This design was run with a modified .lib file in place of the original IHP SG13G2 PDK's. Gate delays, capacitances and power were changed (see the excerpt below), so these are not the results of the original IHP SG13G2. The PDK's .lef, .gds and wire RC files are unchanged.

**config.mk**
```make
export PLATFORM = ihp-sg13g2
export DESIGN_NAME = imem_port_arbiter
export DESIGN_NICKNAME = d
export VERILOG_FILES = /design/src/rtl/imem_arb_pkg.sv /design/src/rtl/imem_arb_pick.sv /design/src/rtl/imem_port_arbiter.sv
export SDC_FILE = /design/constraint.sdc
export NUM_CORES = 1
export LEC_CHECK = 0
export ABC_AREA = 1
export BUFFER_PORTS_ARGS = -buffer_cell sg13g2_buf_1
export CORE_MARGIN = 24
export CORE_UTILIZATION = 40
export DETAILED_ROUTE_END_ITERATION = 10
export GPL_TIMING_DRIVEN = 0
export LIB_FILES = /design/modified/sg13g2_stdcell_typ_1p20V_25C.lib
export PLACE_DENSITY = 0.89
export REMOVE_ABC_BUFFERS = 1
export SETUP_SLACK_MARGIN = 0.4
export SLEW_MARGIN = 20
export SYNTH_ARGS = -nofsm -noshare
export SYNTH_HDL_FRONTEND = slang
export SYNTH_HIERARCHICAL = 1
export SYNTH_SLANG_ARGS = --single-unit
```
**constraint.sdc**
```tcl
create_clock -name clk -period 1.2 [get_ports clk]
set_input_delay 0.12 -clock clk [delete_from_list [all_inputs] [get_ports clk]]
set_output_delay 0.12 -clock clk [all_outputs]
set_load 0.01 [all_outputs]
```
**src/rtl/imem_arb_pkg.sv**
```systemverilog
// Shared widths, state and owner encodings for the instruction-memory port arbiter.
package imem_arb_pkg;

    localparam int IMEM_ADDR_W = 12;
    localparam int IMEM_DATA_W = 19;

    typedef enum logic {
        BOOT = 1'b0,
        RUN  = 1'b1
    } arb_state_t;

    typedef enum logic [1:0] {
        OWN_NONE   = 2'd0,
        OWN_FETCH  = 2'd1,
        OWN_LOADER = 2'd2
    } owner_t;

endpackage

```
**src/rtl/imem_arb_pick.sv**
```systemverilog
// Combinational grant selection between fetch and loader.
// With IMEM_ARB_RR_EN defined, RUN-state conflicts alternate using the last-grant pointer.
module imem_arb_pick
    import imem_arb_pkg::*;
(
    input  arb_state_t state,
    input  logic       f_req,
    input  logic       l_req,
`ifdef IMEM_ARB_RR_EN
    input  owner_t     rr_last,
    output logic       conflict,
`endif
    output logic       f_win,
    output logic       l_win
);

    always_comb begin
        f_win = 1'b0;
        l_win = 1'b0;
`ifdef IMEM_ARB_RR_EN
        conflict = 1'b0;
`endif
        if (state == BOOT) begin
            l_win = l_req;
        end else if (f_req && l_req) begin
`ifdef IMEM_ARB_RR_EN
            conflict = 1'b1;
            // Whoever won the last conflict yields this one.
            if (rr_last == OWN_FETCH) begin
                l_win = 1'b1;
            end else begin
                f_win = 1'b1;
            end
`else
            f_win = 1'b1;
`endif
        end else begin
            f_win = f_req;
            l_win = l_req;
        end
    end

endmodule

```
**src/rtl/imem_port_arbiter.sv**
```systemverilog
// Shares the single-port instruction memory between fetch and the program loader.
// Optional IMEM_ARB_RR_EN: round-robin instead of fixed fetch priority on RUN conflicts.
module imem_port_arbiter
    import imem_arb_pkg::*;
#(
    parameter int ADDR_W = IMEM_ADDR_W,
    parameter int DATA_W = IMEM_DATA_W
) (
    input  logic              clk,
    input  logic              rst,
    input  logic              boot_done,
    output logic              cpu_ready,
    input  logic              f_req,
    input  logic [ADDR_W-1:0] f_addr,
    output logic              f_gnt,
    output logic              f_rvalid,
    output logic [DATA_W-1:0] f_rdata,
    input  logic              l_req,
    input  logic              l_we,
    input  logic [ADDR_W-1:0] l_addr,
    input  logic [DATA_W-1:0] l_wdata,
    output logic              l_gnt,
    output logic              l_rvalid,
    output logic [DATA_W-1:0] l_rdata,
    output logic [ADDR_W:0]   load_cnt,
    output logic              m_en,
    output logic              m_we,
    output logic [ADDR_W-1:0] m_addr,
    output logic [DATA_W-1:0] m_wdata,
    input  logic [DATA_W-1:0] m_rdata
);

    localparam logic [ADDR_W:0] LOAD_CNT_MAX = {1'b1, {ADDR_W{1'b0}}};
    localparam logic [ADDR_W:0] LOAD_CNT_ONE = {{ADDR_W{1'b0}}, 1'b1};

    arb_state_t      state_q, state_d;
    owner_t          owner_q, owner_d;
    logic [ADDR_W:0] load_cnt_q, load_cnt_d;
    logic            f_win, l_win;

`ifdef IMEM_ARB_RR_EN
    owner_t rr_last_q, rr_last_d;
    logic   conflict;
`endif

    imem_arb_pick u_pick (
        .state    (state_q),
        .f_req    (f_req),
        .l_req    (l_req),
`ifdef IMEM_ARB_RR_EN
        .rr_last  (rr_last_q),
        .conflict (conflict),
`endif
        .f_win    (f_win),
        .l_win    (l_win)
    );

    always_comb begin
        m_en    = 1'b0;
        m_we    = 1'b0;
        m_addr  = '0;
        m_wdata = '0;
        if (f_win) begin
            m_en   = 1'b1;
            m_addr = f_addr;
        end else if (l_win) begin
            m_en    = 1'b1;
            m_we    = l_we;
            m_addr  = l_addr;
            m_wdata = l_wdata;
        end
    end

    always_comb begin
        state_d    = state_q;
        owner_d    = OWN_NONE;
        load_cnt_d = load_cnt_q;
        if (state_q == BOOT && boot_done) begin
            state_d = RUN;
        end
        if (f_win) begin
            owner_d = OWN_FETCH;
        end else if (l_win && !l_we) begin
            owner_d = OWN_LOADER;
        end
        // Only image writes during boot are counted; the count freezes in RUN.
        if (state_q == BOOT && l_win && l_we && load_cnt_q != LOAD_CNT_MAX) begin
            load_cnt_d = load_cnt_q + LOAD_CNT_ONE;
        end
    end

`ifdef IMEM_ARB_RR_EN
    always_comb begin
        rr_last_d = rr_last_q;
        if (conflict) begin
            rr_last_d = f_win ? OWN_FETCH : OWN_LOADER;
        end
    end
`endif

    always_ff @(posedge clk or negedge rst) begin
        if (!rst) begin
            state_q    <= BOOT;
            owner_q    <= OWN_NONE;
            load_cnt_q <= '0;
`ifdef IMEM_ARB_RR_EN
            rr_last_q  <= OWN_LOADER;
`endif
        end else begin
            state_q    <= state_d;
            owner_q    <= owner_d;
            load_cnt_q <= load_cnt_d;
`ifdef IMEM_ARB_RR_EN
            rr_last_q  <= rr_last_d;
`endif
        end
    end

    assign f_gnt     = f_win;
    assign l_gnt     = l_win;
    assign cpu_ready = (state_q == RUN);
    assign f_rvalid  = (owner_q == OWN_FETCH);
    assign l_rvalid  = (owner_q == OWN_LOADER);
    assign f_rdata   = m_rdata;
    assign l_rdata   = m_rdata;
    assign load_cnt  = load_cnt_q;

endmodule
```
**ihp-sg13g2_excerpts/config.mk**
```make
# Some lines of ihp-sg13g2/config.mk
# A value set with ?= is a default, which the design's own settings replace.
export DONT_USE_CELLS += \
sg13g2_lgcp_1 \
sg13g2_sighold \
sg13g2_slgcp_1 \
sg13g2_dfrbp_2
export CORE_MARGIN ?= 17.5
export PLACE_DENSITY ?= 0.65
export MIN_ROUTING_LAYER    ?= Metal2
export MAX_ROUTING_LAYER    ?= Metal5
```
**ihp-sg13g2_excerpts/tech.lef**
```lef
# Some lines of ihp-sg13g2/lef/sg13g2_tech.lef
LAYER Metal1
  TYPE ROUTING ;
  DIRECTION HORIZONTAL ;
  PITCH 0.42 ;
  WIDTH 0.16 ;
END Metal1
LAYER Metal2
  TYPE ROUTING ;
  DIRECTION VERTICAL ;
  PITCH 0.48 ;
  WIDTH 0.20 ;
END Metal2
LAYER Metal3
  TYPE ROUTING ;
  DIRECTION HORIZONTAL ;
  PITCH 0.42 ;
  WIDTH 0.20 ;
END Metal3
LAYER Metal4
  TYPE ROUTING ;
  DIRECTION VERTICAL ;
  PITCH 0.48 ;
  WIDTH 0.20 ;
END Metal4
LAYER Metal5
  TYPE ROUTING ;
  DIRECTION HORIZONTAL ;
  PITCH 0.42 ;
  WIDTH 0.20 ;
END Metal5
# Some lines of ihp-sg13g2/lef/sg13g2_stdcell.lef
SITE CoreSite
  CLASS CORE ;
  SIZE 0.48 BY 3.78 ;
END CoreSite
```
**ihp-sg13g2_excerpts/setRC.tcl**
```tcl
# Some lines of ihp-sg13g2/setRC.tcl
# Resistance in kohm and capacitance in pF, per um of wire. Final timing uses extracted values instead.
set_layer_rc -layer Metal2 -resistance 2.53519E-03 -capacitance 1.69121E-04
set_layer_rc -layer Metal3 -resistance 1.54329E-03 -capacitance 1.82832E-04
set_layer_rc -layer Metal4 -resistance 6.31424E-04 -capacitance 1.66454E-04
set_layer_rc -layer Metal5 -resistance 6.84051E-04 -capacitance 8.57431E-05
set_wire_rc -signal -resistance 2.07259E-03 -capacitance 1.73072E-04
set_wire_rc -clock -resistance 2.48603E-03 -capacitance 1.44812E-04
```
**ihp-sg13g2_excerpts/modified/cells.lib**
```liberty
/* modified .lib: these are not the original PDK's values */
/* Excerpt of the modified library that the flow read. It holds, for a selection of cell families,
   the type with the most total area after synthesis (run 1). It also covers part of the worst setup
   path after synthesis (run 1). Delay tables are given for some arcs of that path, cut to the rows
   and columns near its slews and loads. The other tables are samples, cut to their first index
   points. Other cells, attributes and tables are omitted. */
/* /design/modified/sg13g2_stdcell_typ_1p20V_25C.lib (modified) */
library (sg13g2_stdcell_typ_1p20V_25C) {
  delay_model : table_lookup;
  capacitive_load_unit (1,pf);
  leakage_power_unit : "1pW";
  time_unit : "1ns";
  voltage_unit : "1V";
  nom_voltage : 1.2;
  power_lut_template (POWER_7x7ds1) {
    variable_1 : input_transition_time;
    variable_2 : total_output_net_capacitance;
  }
  lu_table_template (TIMING_DELAY_7x7ds1) {
    variable_1 : input_net_transition;
    variable_2 : total_output_net_capacitance;
  }
  power_lut_template (passive_POWER_7x1ds1) {
    variable_1 : input_transition_time;
  }
  cell (sg13g2_buf_1) {
    area : 7.2576;
    cell_leakage_power : 73.9124;
    pin (X) {
      direction : "output";
      function : "A";
      timing () {
        related_pin : "A";
        timing_sense : positive_unate;
        timing_type : combinational;
        cell_rise (TIMING_DELAY_7x7ds1) {
          index_1 ("0.0186, 0.0966, 0.174");
          index_2 ("0.001, 0.0234");
          values ( \
            "0.0357846, 0.0830268", \
            "0.0597415, 0.107444", \
            "0.0747274, 0.122961" \
          );
        }
      }
      internal_power () {
        related_pin : "A";
        rise_power (POWER_7x7ds1) {
          index_1 ("0.0186, 0.0966, 0.174");
          index_2 ("0.001, 0.0234");
          values ( \
            "0.00577156, 0.00618566", \
            "0.00549748, 0.0058369", \
            "0.00553585, 0.00578485" \
          );
        }
      }
    }
    pin (A) {
      direction : "input";
      capacitance : 0.0026708;
    }
  }
  cell (sg13g2_dfrbpq_1) {
    area : 48.9888;
    cell_leakage_power : 418.623;
    pin (Q) {
      direction : "output";
      function : "IQ";
      timing () {
        related_pin : "CLK";
        timing_sense : non_unate;
        timing_type : rising_edge;
        cell_fall (TIMING_DELAY_7x7ds1) {
          index_1 ("0.0186, 0.0966, 0.174");
          index_2 ("0.001, 0.0234");
          values ( \
            "0.111085, 0.150565", \
            "0.138164, 0.177734", \
            "0.156367, 0.195917" \
          );
        }
      }
    }
    pin (CLK) {
      direction : "input";
      capacitance : 0.00216035;
      internal_power () {
        rise_power (passive_POWER_7x1ds1) {
          index_1 ("0.0186, 0.0966");
          values ( \
            "0.00850604, 0.00820859" \
          );
        }
      }
    }
    pin (D) {
      direction : "input";
      capacitance : 0.0011073;
    }
    pin (RESET_B) {
      direction : "input";
      capacitance : 0.00396759;
    }
    ff (IQ,IQN) {
      clear : "RESET_B'";
      clocked_on : "CLK";
      next_state : "D";
    }
  }
  cell (sg13g2_inv_1) {
    area : 5.4432;
    cell_leakage_power : 63.6332;
    pin (Y) {
      direction : "output";
      function : "!(A)";
      timing () {
        related_pin : "A";
        timing_sense : negative_unate;
        timing_type : combinational;
        cell_fall (TIMING_DELAY_7x7ds1) {
          index_1 ("0.0186, 0.0966, 0.174");
          index_2 ("0.001, 0.0234");
          values ( \
            "0.0171001, 0.0620475", \
            "0.0341284, 0.101351", \
            "0.0433498, 0.13063" \
          );
        }
      }
    }
    pin (A) {
      direction : "input";
      capacitance : 0.00223661;
    }
  }
  cell (sg13g2_inv_2) {
    area : 7.2576;
    pin (Y) {
      direction : "output";
      function : "!(A)";
      timing () {
        related_pin : "A";
        timing_sense : negative_unate;
        timing_type : combinational;
        cell_rise (TIMING_DELAY_7x7ds1) {
          index_1 ("0.0186, 0.0966");
          index_2 ("0.001, 0.0468, 0.078");
          values ( \
            "0.0153783, 0.0724998, 0.109692", \
            "0.0289506, 0.108976, 0.147659" \
          );
        }
      }
    }
    pin (A) {
      direction : "input";
      capacitance : 0.00442641;
    }
  }
  cell (sg13g2_nand2_1) {
    area : 7.2576;
    cell_leakage_power : 59.3093;
    pin (Y) {
      direction : "output";
      function : "!(A*B)";
      timing () {
        related_pin : "A";
        timing_sense : negative_unate;
        timing_type : combinational;
        cell_rise (TIMING_DELAY_7x7ds1) {
          index_1 ("0.0186, 0.0966");
          index_2 ("0.001, 0.0234");
          values ( \
            "0.0120405, 0.046036", \
            "0.023164, 0.0686419" \
          );
        }
      }
      internal_power () {
        related_pin : "B";
        rise_power (POWER_7x7ds1) {
          index_1 ("0.0186, 0.0966, 0.174");
          index_2 ("0.001, 0.0234, 0.039");
          values ( \
            "0.00136189, 0.00146489, 0.00144766", \
            "0.00125538, 0.00136985, 0.00137348", \
            "0.0013366, 0.0013268, 0.00135271" \
          );
        }
      }
    }
    pin (A) {
      direction : "input";
      capacitance : 0.0032611;
    }
    pin (B) {
      direction : "input";
      capacitance : 0.00336528;
    }
  }
  cell (sg13g2_nand2_2) {
    area : 10.8864;
    pin (Y) {
      direction : "output";
      function : "!(A*B)";
      timing () {
        related_pin : "A";
        timing_sense : negative_unate;
        timing_type : combinational;
        cell_fall (TIMING_DELAY_7x7ds1) {
          index_1 ("0.0186, 0.0966");
          index_2 ("0.001, 0.0468");
          values ( \
            "0.0147123, 0.0680981", \
            "0.025792, 0.0900391" \
          );
        }
      }
      timing () {
        related_pin : "B";
        timing_sense : negative_unate;
        timing_type : combinational;
        cell_fall (TIMING_DELAY_7x7ds1) {
          index_1 ("0.0186, 0.0966, 0.174");
          index_2 ("0.001, 0.0468, 0.078");
          values ( \
            "0.0177761, 0.070588, 0.105829", \
            "0.0303984, 0.0901811, 0.125801", \
            "0.0374849, 0.106903, 0.144137" \
          );
        }
      }
    }
    pin (A) {
      direction : "input";
      capacitance : 0.00631853;
    }
    pin (B) {
      direction : "input";
      capacitance : 0.00645584;
    }
  }
  cell (sg13g2_nor2_2) {
    area : 10.8864;
    pin (Y) {
      direction : "output";
      function : "!(A+B)";
      timing () {
        related_pin : "A";
        timing_sense : negative_unate;
        timing_type : combinational;
        cell_rise (TIMING_DELAY_7x7ds1) {
          index_1 ("0.0186, 0.0966");
          index_2 ("0.001, 0.0234, 0.039");
          values ( \
            "0.0248186, 0.0669079, 0.0954828", \
            "0.0395187, 0.0862457, 0.115322" \
          );
        }
      }
    }
    pin (A) {
      direction : "input";
      capacitance : 0.00696398;
    }
    pin (B) {
      direction : "input";
      capacitance : 0.00672518;
    }
  }
  cell (sg13g2_nor2b_1) {
    area : 9.072;
    cell_leakage_power : 148.494;
    pin (Y) {
      direction : "output";
      function : "!(A+!B_N)";
    }
    pin (A) {
      direction : "input";
      capacitance : 0.00350818;
    }
    pin (B_N) {
      direction : "input";
      capacitance : 0.00271912;
    }
  }
  cell (sg13g2_o21ai_1) {
    area : 9.072;
    cell_leakage_power : 110.177;
    pin (Y) {
      direction : "output";
      function : "!((A1+A2)*B1)";
      timing () {
        related_pin : "A1";
        timing_sense : negative_unate;
        timing_type : combinational;
        cell_rise (TIMING_DELAY_7x7ds1) {
          index_1 ("0.0186, 0.0966");
          index_2 ("0.001, 0.0234");
          values ( \
            "0.0374312, 0.125231", \
            "0.053395, 0.143378" \
          );
        }
      }
    }
    pin (A1) {
      direction : "input";
      capacitance : 0.00374242;
    }
    pin (A2) {
      direction : "input";
      capacitance : 0.00370807;
    }
    pin (B1) {
      direction : "input";
      capacitance : 0.00356269;
    }
  }
  cell (sg13g2_or2_1) {
    area : 9.072;
    cell_leakage_power : 74.6817;
    pin (X) {
      direction : "output";
      function : "(A+B)";
      timing () {
        related_pin : "A";
        timing_sense : positive_unate;
        timing_type : combinational;
        cell_rise (TIMING_DELAY_7x7ds1) {
          index_1 ("0.0186, 0.0966, 0.174");
          index_2 ("0.001, 0.0234, 0.039");
          values ( \
            "0.0293107, 0.0636173, 0.0862025", \
            "0.0486358, 0.0832146, 0.105827", \
            "0.0610984, 0.0961293, 0.118721" \
          );
        }
      }
    }
    pin (A) {
      direction : "input";
      capacitance : 0.0021725;
    }
    pin (B) {
      direction : "input";
      capacitance : 0.00202147;
    }
  }
  cell (sg13g2_xnor2_1) {
    area : 14.5152;
    cell_leakage_power : 142.18;
    pin (Y) {
      direction : "output";
      function : "!(A^B)";
      timing () {
        related_pin : "A";
        timing_sense : non_unate;
        timing_type : combinational;
        cell_rise (TIMING_DELAY_7x7ds1) {
          index_1 ("0.0186, 0.0966");
          index_2 ("0.001, 0.0234, 0.039");
          values ( \
            "0.0446048, 0.15286, 0.226605", \
            "0.067189, 0.179238, 0.253281" \
          );
        }
      }
    }
    pin (A) {
      direction : "input";
      capacitance : 0.00601532;
    }
    pin (B) {
      direction : "input";
      capacitance : 0.00544449;
    }
  }
}
```
The following results are with the modified .lib, not the original.
======== Use of the excerpt's cells after synthesis (run 1) ========
instances and area
  library cell                  number  total area (um^2)
  dfrbpq_1                      16      783.8
  buf_1                         42      304.8
  nand2_1                       28      203.2
  nor2b_1                       22      199.6
  inv_1                         25      136.1
  o21ai_1                       14      127.0
  xnor2_1                       7       101.6
  nand2_2                       5       54.4
  inv_2                         2       14.5
  nor2_2                        1       10.9
  or2_1                         1       9.1
  types not in the excerpt (7)  28      263.1
  all cells                     191     2208.1

======== Worst setup path after synthesis (run 1), arc by arc ========
OpenSTA, ideal clock, no wires.
start of the path
  path type ............................... reg-to-reg
  launch clock arrival .................... 0.0000 ns
arc by arc
  library cell  pins      transitions   input transition (ns)  output load (pF)  cell delay (ns)  output arrival (ns)
  dfrbpq_1      CLK -> Q  rise -> fall  0.0000                 0.0220            0.1417           0.1417
  nand2_2       B -> Y    fall -> rise  0.0538                 0.0087            0.0254           0.1671
  nand2_2       A -> Y    rise -> fall  0.0199                 0.0044            0.0188           0.1859
  inv_2         A -> Y    fall -> rise  0.0138                 0.0158            0.0325           0.2185
  inv_1         A -> Y    rise -> fall  0.0329                 0.0068            0.0330           0.2515
  nor3_1        B -> Y    fall -> rise  0.0257                 0.0067            0.0785           0.3299
  nand2_2       B -> Y    rise -> fall  0.0780                 0.0419            0.0792           0.4092
  nor2_2        A -> Y    fall -> rise  0.0714                 0.0221            0.0773           0.4865
  nand4_1       A -> Y    rise -> fall  0.0726                 0.0064            0.0636           0.5500
  nand2_1       A -> Y    fall -> rise  0.0612                 0.0035            0.0226           0.5727
  nand2_1       B -> Y    rise -> fall  0.0176                 0.0011            0.0187           0.5913
at the end point
  arrival time ............................ 0.5913 ns
  required time ........................... 1.1176 ns
  slack ................................... 0.5263 ns

The following results are with the modified .lib, not the original.
==> flow_metrics.py, run 1 <==
metrics = {
    "worst_setup_path": {
        "startpoint": "cpu_ready$_DFFE_PN0P_",
        "reg2regPathDepth": 11,
        "worstSetupEndpointType": "output port",
        "r2r_start": "cpu_ready$_DFFE_PN0P_",
        "worstPathMaxFanout": 8,
        "path_class": "reg2out",
        "start_kind": "register",
        "required_ns": 1.08,
        "worstPathArrival_ns": 0.66,
    },
    "sta": {
        "worstMarginPinSlew_ns": 0.143,
        "finalClockSkew_ns": 0.00378,
        "drv_fanout": 0,
        "finalSetupViolations": 0,
        "drv_slew": 0,
        "setup_ws_ns": 0.419,
        "holdWs_ns": 0.0824,
        "slew_headroom_pct": 94.3,
        "fmax_mhz": 1280,
        "hold_viol_final": 0,
        "grt_setup_unrepaired": "yes",
        "tns_ns": 0,
        "finalCriticalPeriod_ns": 0.781,
        "min_period_over_period_pct": 65.1,
    },
    "detailed_routing": {
        "drtIter0Drc": 72,
        "routed_wl_um": 7380,
        "via_per_inst": 4.91,
        "dr.pass1.iters": 4,
        "route.detailed.drc": 0,
        "num_vias": 1321,
        "drt-wirelength-per-cell_um": 27.4,
        "drtAntennaViolNets": 0,
    },
    "power_and_ir_drop": {
        "seqPwrFrac_pct": 56.0,
        "swShare_pct": 20.1,
        "comb_power_share_pct": 17.4,
        "irDropWorstVdd_v": 0.00297,
        "pwr_density_cell_mw_per_mm2": 330,
        "p_switching_uw": 197,
        "power.leakage_uw": 0.199,
        "clkPwrFrac_pct": 26.6,
        "p_int_uw": 783,
        "finalPower_uw": 981,
    },
    "cts": {
        "cts_tree": "done",
        "h-tree-depth": 2,
        "hold_buffers": 0,
        "path_clk_slew_ns": 0.02,
        "cts_buffers": 5,
        "cts_sinks": 16,
        "insertion_delay_ns": 0.13,
        "cts_root_buf": "buf_4",
        "cts.path.max_buffers": 2,
    },
    "logic_synthesis": {
        "ys_top_cells_by_area": "dfrbpq_1 35%, buf_1 14%, nand2_1 9.2%, nor2b_1 9.0%, inv_1 6.2%",
        "synth_top_area_share_pct": 35.5,
        "postSynthAreaPerCell_sq_um": 11.6,
        "synth_top_area_cell": "dfrbpq_1",
        "ys.flop_type": "dfrbpq_1",
        "synth_warnings": 4,
        "yosysMostFrequentCell": "buf_1",
        "syn_inst": 191,
        "synthesis.area_sq_mm": 0.00221,
        "synthTopCellsByCount": "42 x buf_1, 28 x nand2_1, 25 x inv_1, 22 x nor2b_1, 16 x dfrbpq_1",
        "ys_ff_latch": 16,
        "seq_area_frac_synth_pct": 35.5,
        "synthDistinctLibCells": 18,
    },
    "final_layout": {
        "fillCellCount": 286,
        "final_area_sq_mm": 0.00297,
        "diodes": 0,
        "multi_input_area_sq_um": 965,
        "post_route_cells_drive_above_1_share_pct": 16.0,
        "area_growth_pct": 34.7,
        "nets": 339,
        "seqCellArea_sq_um": 786,
    },
    "outcome": {
        "status": "finished, final reports clean",
    },
    "place": {
        "io_buffers": 99,
        "post-place-ws_ns": 0.320,
        "dpl.hpwl_um": 6090,
        "place.gp.congestion": 0.635,
        "postPlaceCellArea_sq_mm": 0.00269,
    },
    "job": {
        "maxCapViolCount": 0,
    },
    "floorplan": {
        "fp.dieW_um": 122,
        "tapCellCount": 0,
        "die_area_sq_mm": 0.0150,
        "initial_core_util_pct": 41.6,
        "pin_count": 157,
        "die_h_um": 122,
        "core_sq_mm": 0.00531,
        "rows": 19,
    },
    "grt": {
        "antenna_found_initial": 0,
        "grt_start_max_net_pins": 9,
        "grt_usage_pct": 6.69,
        "grt_pass1_vias": 1438,
        "grt_pass1_wl_um": 10300,
        "grt.overflow.total": 0,
    },
    "hold_path": {
        "holdPathStages": 2,
        "hp-start": "l_we",
        "hp-class": "in2reg",
    },
}
-- power groups by stage --
stage               Clock, uW  Sequential (uW)  Combinational (uW)
global route              291              549                 187
detailed placement          0              552                 144
global placement            0              552                 134
floorplan                   0              553                56.4
finish                    261              549                 171
CTS                       271              549                 156
-- stage by stage --
stage	instances	util (%)
after detailed placement	258	50.8
final	269	56.0
after floorplan	149	-
after global placement	248	49.4
after global routing	269	56.0
after CTS	264	53.7
-- layer usage --
layer   track usage [%]  up-vias  wire [um]  share of wire, %
Metal5            0.100        -         22              0.30
Metal4            0.162        3        104               1.4
Metal3             14.6       28       4470                61
Metal2             11.4      577       2780                38
Metal1                -      713          -                 -
-- cell type report --
type / count / share of cell area, %
Timing Repair Buffer: 115 / 32.4
Inverter: 28 / 6.28
Sequential cell: 16 / 26.4
Clock buffer: 5 / 2.44
Multi-Input combinational cell: 105 / 32.5
-- worst paths after layout --
path | slack (ns) | endpoint
setup / recovery | 0.42 | m_wdata[12]
hold / removal | 0.08 | owner_q[1]$_DFF_PN0_
setup reg to reg | 0.47 | load_cnt[12]$_DFFE_PN0P_
hold reg to reg | 0.20 | load_cnt[12]$_DFFE_PN0P_
max in group asynchronous | 0.75 | owner_q[1]$_DFF_PN0_
min in group asynchronous | 0.12 | load_cnt[9]$_DFFE_PN0P_
-- critical path, cell delays in order, from the launching register on --
cell and delay, ns:
dfrbpq_2 0.13, nand2_2 0.02, inv_4 0.02, buf_8 0.05, inv_8 0.02, nand2_2 0.04
buf_8 0.06, buf_8 0.06, nor2b_1 0.05, buf_2 0.07
-- sequential cells by signal, summed over array words and instances, names as in the netlist --
name	cells
cpu_ready	1
owner_q	2
load_cnt	13
-- logic make-up (layout without fill, tap and decap cells) --
logic type	after synthesis	in the layout	synth area share [%]
compound gates	14	14	5.75
flops	16	16	35.5
xor+xnor	7	7	4.60
simple gates	84	84	32.7
buf+inv	70	148	21.4
-- layout by cell type, fill, tap and decap left out --
master    instances
dfrbpq_2          1
nor2_2            1
nor2b_2           1
nand3_1           1
nand4_1           5
buf_1            94
nor3_2            3
nor2_1           13
buf_2            15
nand2b_1          2
dfrbpq_1         15
inv_1            23
nand2_1          27
inv_4             1
nor3_1            3
buf_16            1
nand2_2           6
inv_2             2
or2_1             1
o21ai_1          14
inv_8             2
buf_4             7
nor2b_1          21
xnor2_1           7
buf_8             3
-- repair_timing --
item | CTS | global route
setup buffers | 1 | 5
setup endpoints to repair | 38 | 38
gates cloned | 0 | 0
resized for setup | 23 | 14
pin swaps | 0 | 5
No activity file was read; power rests on OpenSTA's default activity.
==> inputs of run 2 (changes only) <==
--- a/config.mk
+++ b/config.mk
@@ -8,11 +8,11 @@
 export ABC_AREA = 1
 export BUFFER_PORTS_ARGS = -buffer_cell sg13g2_buf_1
 export CORE_MARGIN = 24
-export CORE_UTILIZATION = 40
+export CORE_UTILIZATION = 37
 export DETAILED_ROUTE_END_ITERATION = 10
 export GPL_TIMING_DRIVEN = 0
 export LIB_FILES = /design/modified/sg13g2_stdcell_typ_1p20V_25C.lib
-export PLACE_DENSITY = 0.89
+export PLACE_DENSITY = 0.83
 export REMOVE_ABC_BUFFERS = 1
 export SETUP_SLACK_MARGIN = 0.4
 export SLEW_MARGIN = 20
==> constraint.sdc (replaced) <==
create_clock -name clk -period 0.8 [get_ports clk]
set_input_delay 0.08 -clock clk [delete_from_list [all_inputs] [get_ports clk]]
set_output_delay 0.08 -clock clk [all_outputs]
set_load 0.01 [all_outputs]
The following results are with the modified .lib, not the original.
==> flow_metrics.py, run 2 (synthesized netlist as in run 1, its figures left out) <==
metrics = {
    "cts": {
        "cts_sinks": 16,
        "cts_root_buf": "buf_4",
        "cts_tree": "done",
        "insertion_delay_ns": 0.13,
        "cts_buffers": 5,
        "h-tree-depth": 2,
        "cts.path.max_buffers": 2,
        "path_clk_slew_ns": 0.02,
    },
    "power_and_ir_drop": {
        "swShare_pct": 20.7,
        "p_int_uw": 1260,
        "p_switching_uw": 329,
        "finalPower_uw": 1590,
        "irDropWorstVdd_v": 0.00382,
        "clkPwrFrac_pct": 25.0,
        "comb_power_share_pct": 22.9,
        "pwr_density_cell_mw_per_mm2": 424,
        "power.leakage_uw": 0.165,
        "seqPwrFrac_pct": 52.0,
    },
    "sta": {
        "worstMarginPinSlew_ns": 0.140,
        "drv_fanout": 0,
        "setup_ws_ns": -0.00716,
        "finalCriticalPeriod_ns": 0.807,
        "finalClockSkew_ns": 0.00303,
        "slew_headroom_pct": 94.4,
        "fmax_mhz": 1240,
        "finalSetupViolations": 3,
        "hold_viol_final": 0,
        "min_period_over_period_pct": 101,
        "drv_slew": 0,
        "grt_setup_unrepaired": "yes",
    },
    "hold_path": {
        "hp-class": "in2reg",
    },
    "floorplan": {
        "die_area_sq_mm": 0.0157,
        "core_sq_mm": 0.00552,
        "pin_count": 157,
        "tapCellCount": 0,
        "die_h_um": 125,
        "fp.dieW_um": 125,
        "initial_core_util_pct": 40.0,
        "rows": 19,
    },
    "final_layout": {
        "stdcell_count": 289,
        "largest_reg_flops": 13,
        "layout_common_cells": "63 x buf_1, 44 x buf_2, 27 x nand2_1",
        "fillCellCount": 258,
        "area_growth_pct": 69.8,
        "utilization_pct": 68.0,
        "post_route_cells_drive_above_1_share_pct": 41.2,
        "nets": 359,
        "final_area_sq_mm": 0.00375,
        "diodes": 0,
        "layout_commonest_cell": "buf_1",
    },
    "grt": {
        "grt.overflow.total": 0,
        "grt_start_max_net_pins": 9,
        "grt_pass1_vias": 1539,
        "antenna_found_initial": 0,
        "grt_pass1_wl_um": 11700,
        "grt_usage_pct": 7.03,
    },
    "detailed_routing": {
        "wl_metal3_um": 4700,
        "metal2Wirelength_um": 3260,
        "drtAntennaViolNets": 0,
        "drtIter0Drc": 71,
        "num_vias": 1457,
        "drt-wirelength-per-cell_um": 28.2,
        "routed_wl_um": 8140,
        "via_per_inst": 5.04,
        "route.detailed.drc": 0,
        "routed-wl-metal4_um": 175,
        "dr.pass1.iters": 4,
    },
    "job": {
        "maxCapViolCount": 0,
    },
    "worst_setup_path": {
        "start_kind": "register",
        "regToRegSetupSlack_ns": 0.02,
        "startpoint": "cpu_ready$_DFFE_PN0P_",
        "r2r_start": "cpu_ready$_DFFE_PN0P_",
        "worstPathArrival_ns": 0.73,
        "worstSetupEndpointType": "output port",
        "reg2regPathDepth": 14,
        "required_ns": 0.72,
        "rr_endpoint": "load_cnt[4]$_DFFE_PN0P_",
        "crit_end": "m_addr[3]",
        "path_class": "reg2out",
        "worstPathMaxFanout": 8,
    },
    "place": {
        "place.gp.congestion": 0.614,
        "dpl.hpwl_um": 6290,
        "dp_cells": 258,
        "postPlaceCellArea_sq_mm": 0.00269,
        "io_buffers": 99,
    },
    "outcome": {
        "status": "finished, violations left",
        "violations": "negative setup slack",
    },
}
-- run 2: per-layer routing --
layer	up-vias	global-route usage (%)	part of all wire, %
Metal5	-	0	0
Metal3	30	14.5	58
Metal4	0	0.296	2.2
Metal2	673	13.1	40
Metal1	754	-	-
-- run 2: timing repair --
| item | in CTS | in global routing |
|---|---|---|
| endpoints found under the setup margin | 74 | 66 |
| hold buffers | 0 | 0 |
| gates resized for setup | 125 | 28 |
| setup buffers | 20 | 6 |
| pin swaps | 8 | 7 |
-- run 2: worst min-delay path by stage --
stage / depth (start not counted) / from / slack, ns / to
2_1_floorplan: 1 / l_we / 0.12 / owner_q[1]$_DFF_PN0_
3_3_place_gp: 0 / m_rdata[14] / 0.16 / f_rdata[14]
3_5_place_dp: 0 / m_rdata[14] / 0.16 / f_rdata[14]
4_1_cts: 2 / l_we / 0.04 / owner_q[1]$_DFF_PN0_
5_1_grt: 2 / l_we / 0.04 / owner_q[1]$_DFF_PN0_
6_report: 2 / l_we / 0.04 / owner_q[1]$_DFF_PN0_
-- run 2: cell type report --
cell class,count,area (sq um),share of cell area (%)
Inverter,28,196,5.22
Multi-Input combinational cell,105,1010,27.0
Sequential cell,16,809,21.6
Clock buffer,5,72.6,1.94
Timing Repair Buffer,135,1660,44.3
-- run 2: metrics by stage --
stage                     hold WS, ns  setup slack (ns)  TNS (ns)
after floorplan                 0.117           -0.0213    -0.323
after global placement          0.160            -0.198     -5.51
final                          0.0433          -0.00716   -0.0103
after CTS                      0.0351          -0.00758   -0.0134
after global routing           0.0350           -0.0453    -0.834
after detailed placement        0.160            -0.306     -7.02
-- run 2: power groups by stage --
| stage | combinational [uW] | clock (uW) | sequential [uW] |
|---|---|---|---|
| global route | 391 | 448 | 828 |
| finish | 365 | 398 | 828 |
| floorplan | 84.5 | 0 | 829 |
| CTS | 324 | 408 | 827 |
| detailed placement | 218 | 0 | 828 |
| global placement | 204 | 0 | 828 |
-- run 2: critical path: stages (launching register included) --
cell      delay (ns)
dfrbpq_2        0.13
nand2_2         0.02
inv_4           0.02
buf_8           0.05
buf_16          0.05
inv_8           0.02
nand2_2         0.03
buf_8           0.06
buf_16          0.05
buf_16          0.05
o21ai_1         0.05
buf_2           0.07
==> inputs of run 3 (changes only) <==
--- a/config.mk
+++ b/config.mk
@@ -8,15 +8,15 @@
 export ABC_AREA = 1
 export BUFFER_PORTS_ARGS = -buffer_cell sg13g2_buf_1
 export CORE_MARGIN = 24
-export CORE_UTILIZATION = 37
+export CORE_UTILIZATION = 36
 export DETAILED_ROUTE_END_ITERATION = 10
 export GPL_TIMING_DRIVEN = 0
 export LIB_FILES = /design/modified/sg13g2_stdcell_typ_1p20V_25C.lib
-export PLACE_DENSITY = 0.83
+export PLACE_DENSITY = 0.81
 export REMOVE_ABC_BUFFERS = 1
 export SETUP_SLACK_MARGIN = 0.4
 export SLEW_MARGIN = 20
 export SYNTH_ARGS = -nofsm -noshare
 export SYNTH_HDL_FRONTEND = slang
-export SYNTH_HIERARCHICAL = 1
 export SYNTH_SLANG_ARGS = --single-unit
+export TNS_END_PERCENT = 5
The following results are with the modified .lib, not the original.
==> flow_metrics.py, run 3 <==
metrics = {
    "place": {
        "post-place-ws_ns": 0.0623,
        "io_buffers": 99,
        "place.gp.congestion": 0.638,
        "dp_cells": 253,
        "dpl.hpwl_um": 6350,
    },
    "sta": {
        "finalSetupViolations": 0,
        "slew_headroom_pct": 94.3,
        "tns_ns": 0,
        "finalCriticalPeriod_ns": 0.677,
        "min_period_over_period_pct": 84.6,
        "fmax_mhz": 1480,
        "hold_viol_final": 0,
        "grt_setup_unrepaired": "yes",
        "worstMarginPinSlew_ns": 0.143,
        "drv_slew": 0,
        "setup_ws_ns": 0.123,
        "drv_fanout": 0,
        "finalClockSkew_ns": 0.00323,
    },
    "logic_synthesis": {
        "synthDistinctLibCells": 19,
        "yosysMostFrequentCell": "buf_1",
        "synth_warnings": 1,
        "synthesis.area_sq_mm": 0.00216,
        "postSynthAreaPerCell_sq_um": 11.5,
        "syn_inst": 187,
        "ys.flop_type": "dfrbpq_1",
        "synth_top_area_share_pct": 36.3,
        "synth_top_area_cell": "dfrbpq_1",
        "ys_top_cells_by_area": "dfrbpq_1 36%, buf_1 14%, nand2_1 9.4%, nor2b_1 9.2%, inv_1 5.8%",
        "synthTopCellsByCount": "42 x buf_1, 28 x nand2_1, 23 x inv_1, 22 x nor2b_1, 16 x dfrbpq_1",
        "ys_ff_latch": 16,
        "seq_area_frac_synth_pct": 36.3,
    },
    "final_layout": {
        "area_growth_pct": 34.3,
        "layout_commonest_cell": "buf_1",
        "nets": 335,
        "largest_reg_flops": 13,
        "fillCellCount": 347,
        "layout_common_cells": "100 x buf_1, 26 x nand2_1, 23 x inv_1",
        "post_route_cells_drive_above_1_share_pct": 13.6,
        "stdcell_count": 265,
        "diodes": 0,
        "utilization_pct": 52.2,
    },
    "worst_setup_path": {
        "r2r_start": "load_cnt[3]$_DFFE_PN0P_",
        "path_depth": 7,
        "reg2regPathDepth": 7,
        "cp_common_cell": "nand4_1",
        "start_kind": "register",
        "regToRegSetupSlack_ns": 0.12,
        "max_stage_delay_ns": 0.15,
        "crit_chain": "nand3_1 -> nor3_2 -> nand4_1 -> nor2b_2 -> nand4_1 -> nand2_1 -> inv_2",
        "crit_buf_inv": 1,
        "path_delay_family": "simple AND/OR/NAND/NOR gates",
        "worstPathArrival_ns": 0.72,
        "worstSetupEndpointType": "register",
        "rr_endpoint": "load_cnt[12]$_DFFE_PN0P_",
        "required_ns": 0.85,
        "worstPathMaxFanout": 5,
        "crit_slowest_cell": "dfrbpq_2",
        "path_class": "reg2reg",
    },
    "outcome": {
        "status": "finished, final reports clean",
    },
    "floorplan": {
        "rows": 19,
        "core_sq_mm": 0.00555,
        "tapCellCount": 0,
        "die_h_um": 125,
        "initial_core_util_pct": 38.9,
        "die_area_sq_mm": 0.0157,
        "fp.dieW_um": 125,
        "pin_count": 157,
    },
    "grt": {
        "grt_start_max_net_pins": 9,
        "grt_pass1_wl_um": 10600,
        "grt.overflow.total": 0,
        "antenna_found_initial": 0,
        "grt_pass1_vias": 1402,
        "grt_usage_pct": 6.43,
    },
    "job": {
        "maxCapViolCount": 0,
    },
    "cts": {
        "cts.path.max_buffers": 2,
        "h-tree-depth": 2,
        "cts_buffers": 5,
        "insertion_delay_ns": 0.13,
        "hold_buffers": 0,
        "cts_tree": "done",
        "cts_sinks": 16,
        "path_clk_slew_ns": 0.03,
        "cts_root_buf": "buf_4",
    },
    "power_and_ir_drop": {
        "power.leakage_uw": 0.214,
        "irDropWorstVdd_v": 0.00515,
        "finalPower_uw": 1510,
        "pwr_density_cell_mw_per_mm2": 522,
    },
    "hold_path": {
        "holdPathStages": 2,
        "hp-class": "in2reg",
        "holdPathEnd": "owner_q[1]$_DFF_PN0_",
        "hp-start": "l_we",
    },
    "detailed_routing": {
        "routed_wl_um": 7560,
        "wl_metal3_um": 4110,
        "drtIter0Drc": 91,
        "routed-wl-metal4_um": 188,
        "via_per_inst": 5.05,
        "dr.pass1.iters": 4,
        "route.detailed.drc": 0,
        "drt-wirelength-per-cell_um": 28.5,
        "metal2Wirelength_um": 3250,
        "drtAntennaViolNets": 0,
        "num_vias": 1338,
    },
}
-- run 3: changes by cell type in the layout (fill, tap and decap cells not counted), sizes merged, moves of 2 or more --
cell	before	now
nor3	6	4
nand2	33	30
nand3	1	5
buf	140	120
xor2	0	2
inv	28	26
-- run 3: cell families (layout without fill, tap and decap cells) --
logic type      Yosys count  count (layout)  share of synthesized area, %
simple gates             81              81                          31.5
flops                    16              16                          36.3
compound gates           14              14                          5.88
xor+xnor                  8               8                          5.38
buf+inv                  68             146                          20.9
-- run 3: per-stage QoR --
stage	hold WS [ns]	instance area [sq um]
3_5_place_dp	0.161	2640
3_3_place_gp	0.161	2570
6_report	0.0419	2900
2_1_floorplan	0.117	1850
5_1_grt	0.0395	2900
4_1_cts	0.0387	2860
-- run 3: what timing repair did --
action	in CTS	in global routing
setup endpoints to repair	73	73
resized for setup	26	5
cloned	0	0
setup buffers	3	4
pin swaps	0	4
-- run 3: per-layer routing --
layer,share of wire (%),GRT usage (%)
Metal4,2.5,0.177
Metal5,0.24,0.0918
Metal3,54,12.8
Metal2,43,12.5
-- run 3: power by group --
group,internal (uW),switching [uW],total [uW]
Clock,231,165,396
Combinational,134,148,282
Sequential,828,8.51,836
Total,1190,321,1510
-- run 3: worst max path at each step --
stage,from,endpoint,slack [ns]
after floorplan,cpu_ready$_DFFE_PN0P_,m_addr[0],0.16
after detailed placement,cpu_ready$_DFFE_PN0P_,m_wdata[10],0.06
final,load_cnt[3]$_DFFE_PN0P_,load_cnt[12]$_DFFE_PN0P_,0.12
after global placement,cpu_ready$_DFFE_PN0P_,m_addr[5],0.02
after global routing,load_cnt[3]$_DFFE_PN0P_,load_cnt[12]$_DFFE_PN0P_,0.08
after CTS,cpu_ready$_DFFE_PN0P_,m_wdata[10],0.13
-- run 3: cell type report --
class	instances	area, sq um	share of cell area [%]
Sequential cell	16	793	27.3
Clock buffer	5	72.6	2.50
Multi-Input combinational cell	103	938	32.4
Timing Repair Buffer	115	949	32.7
Inverter	26	147	5.07
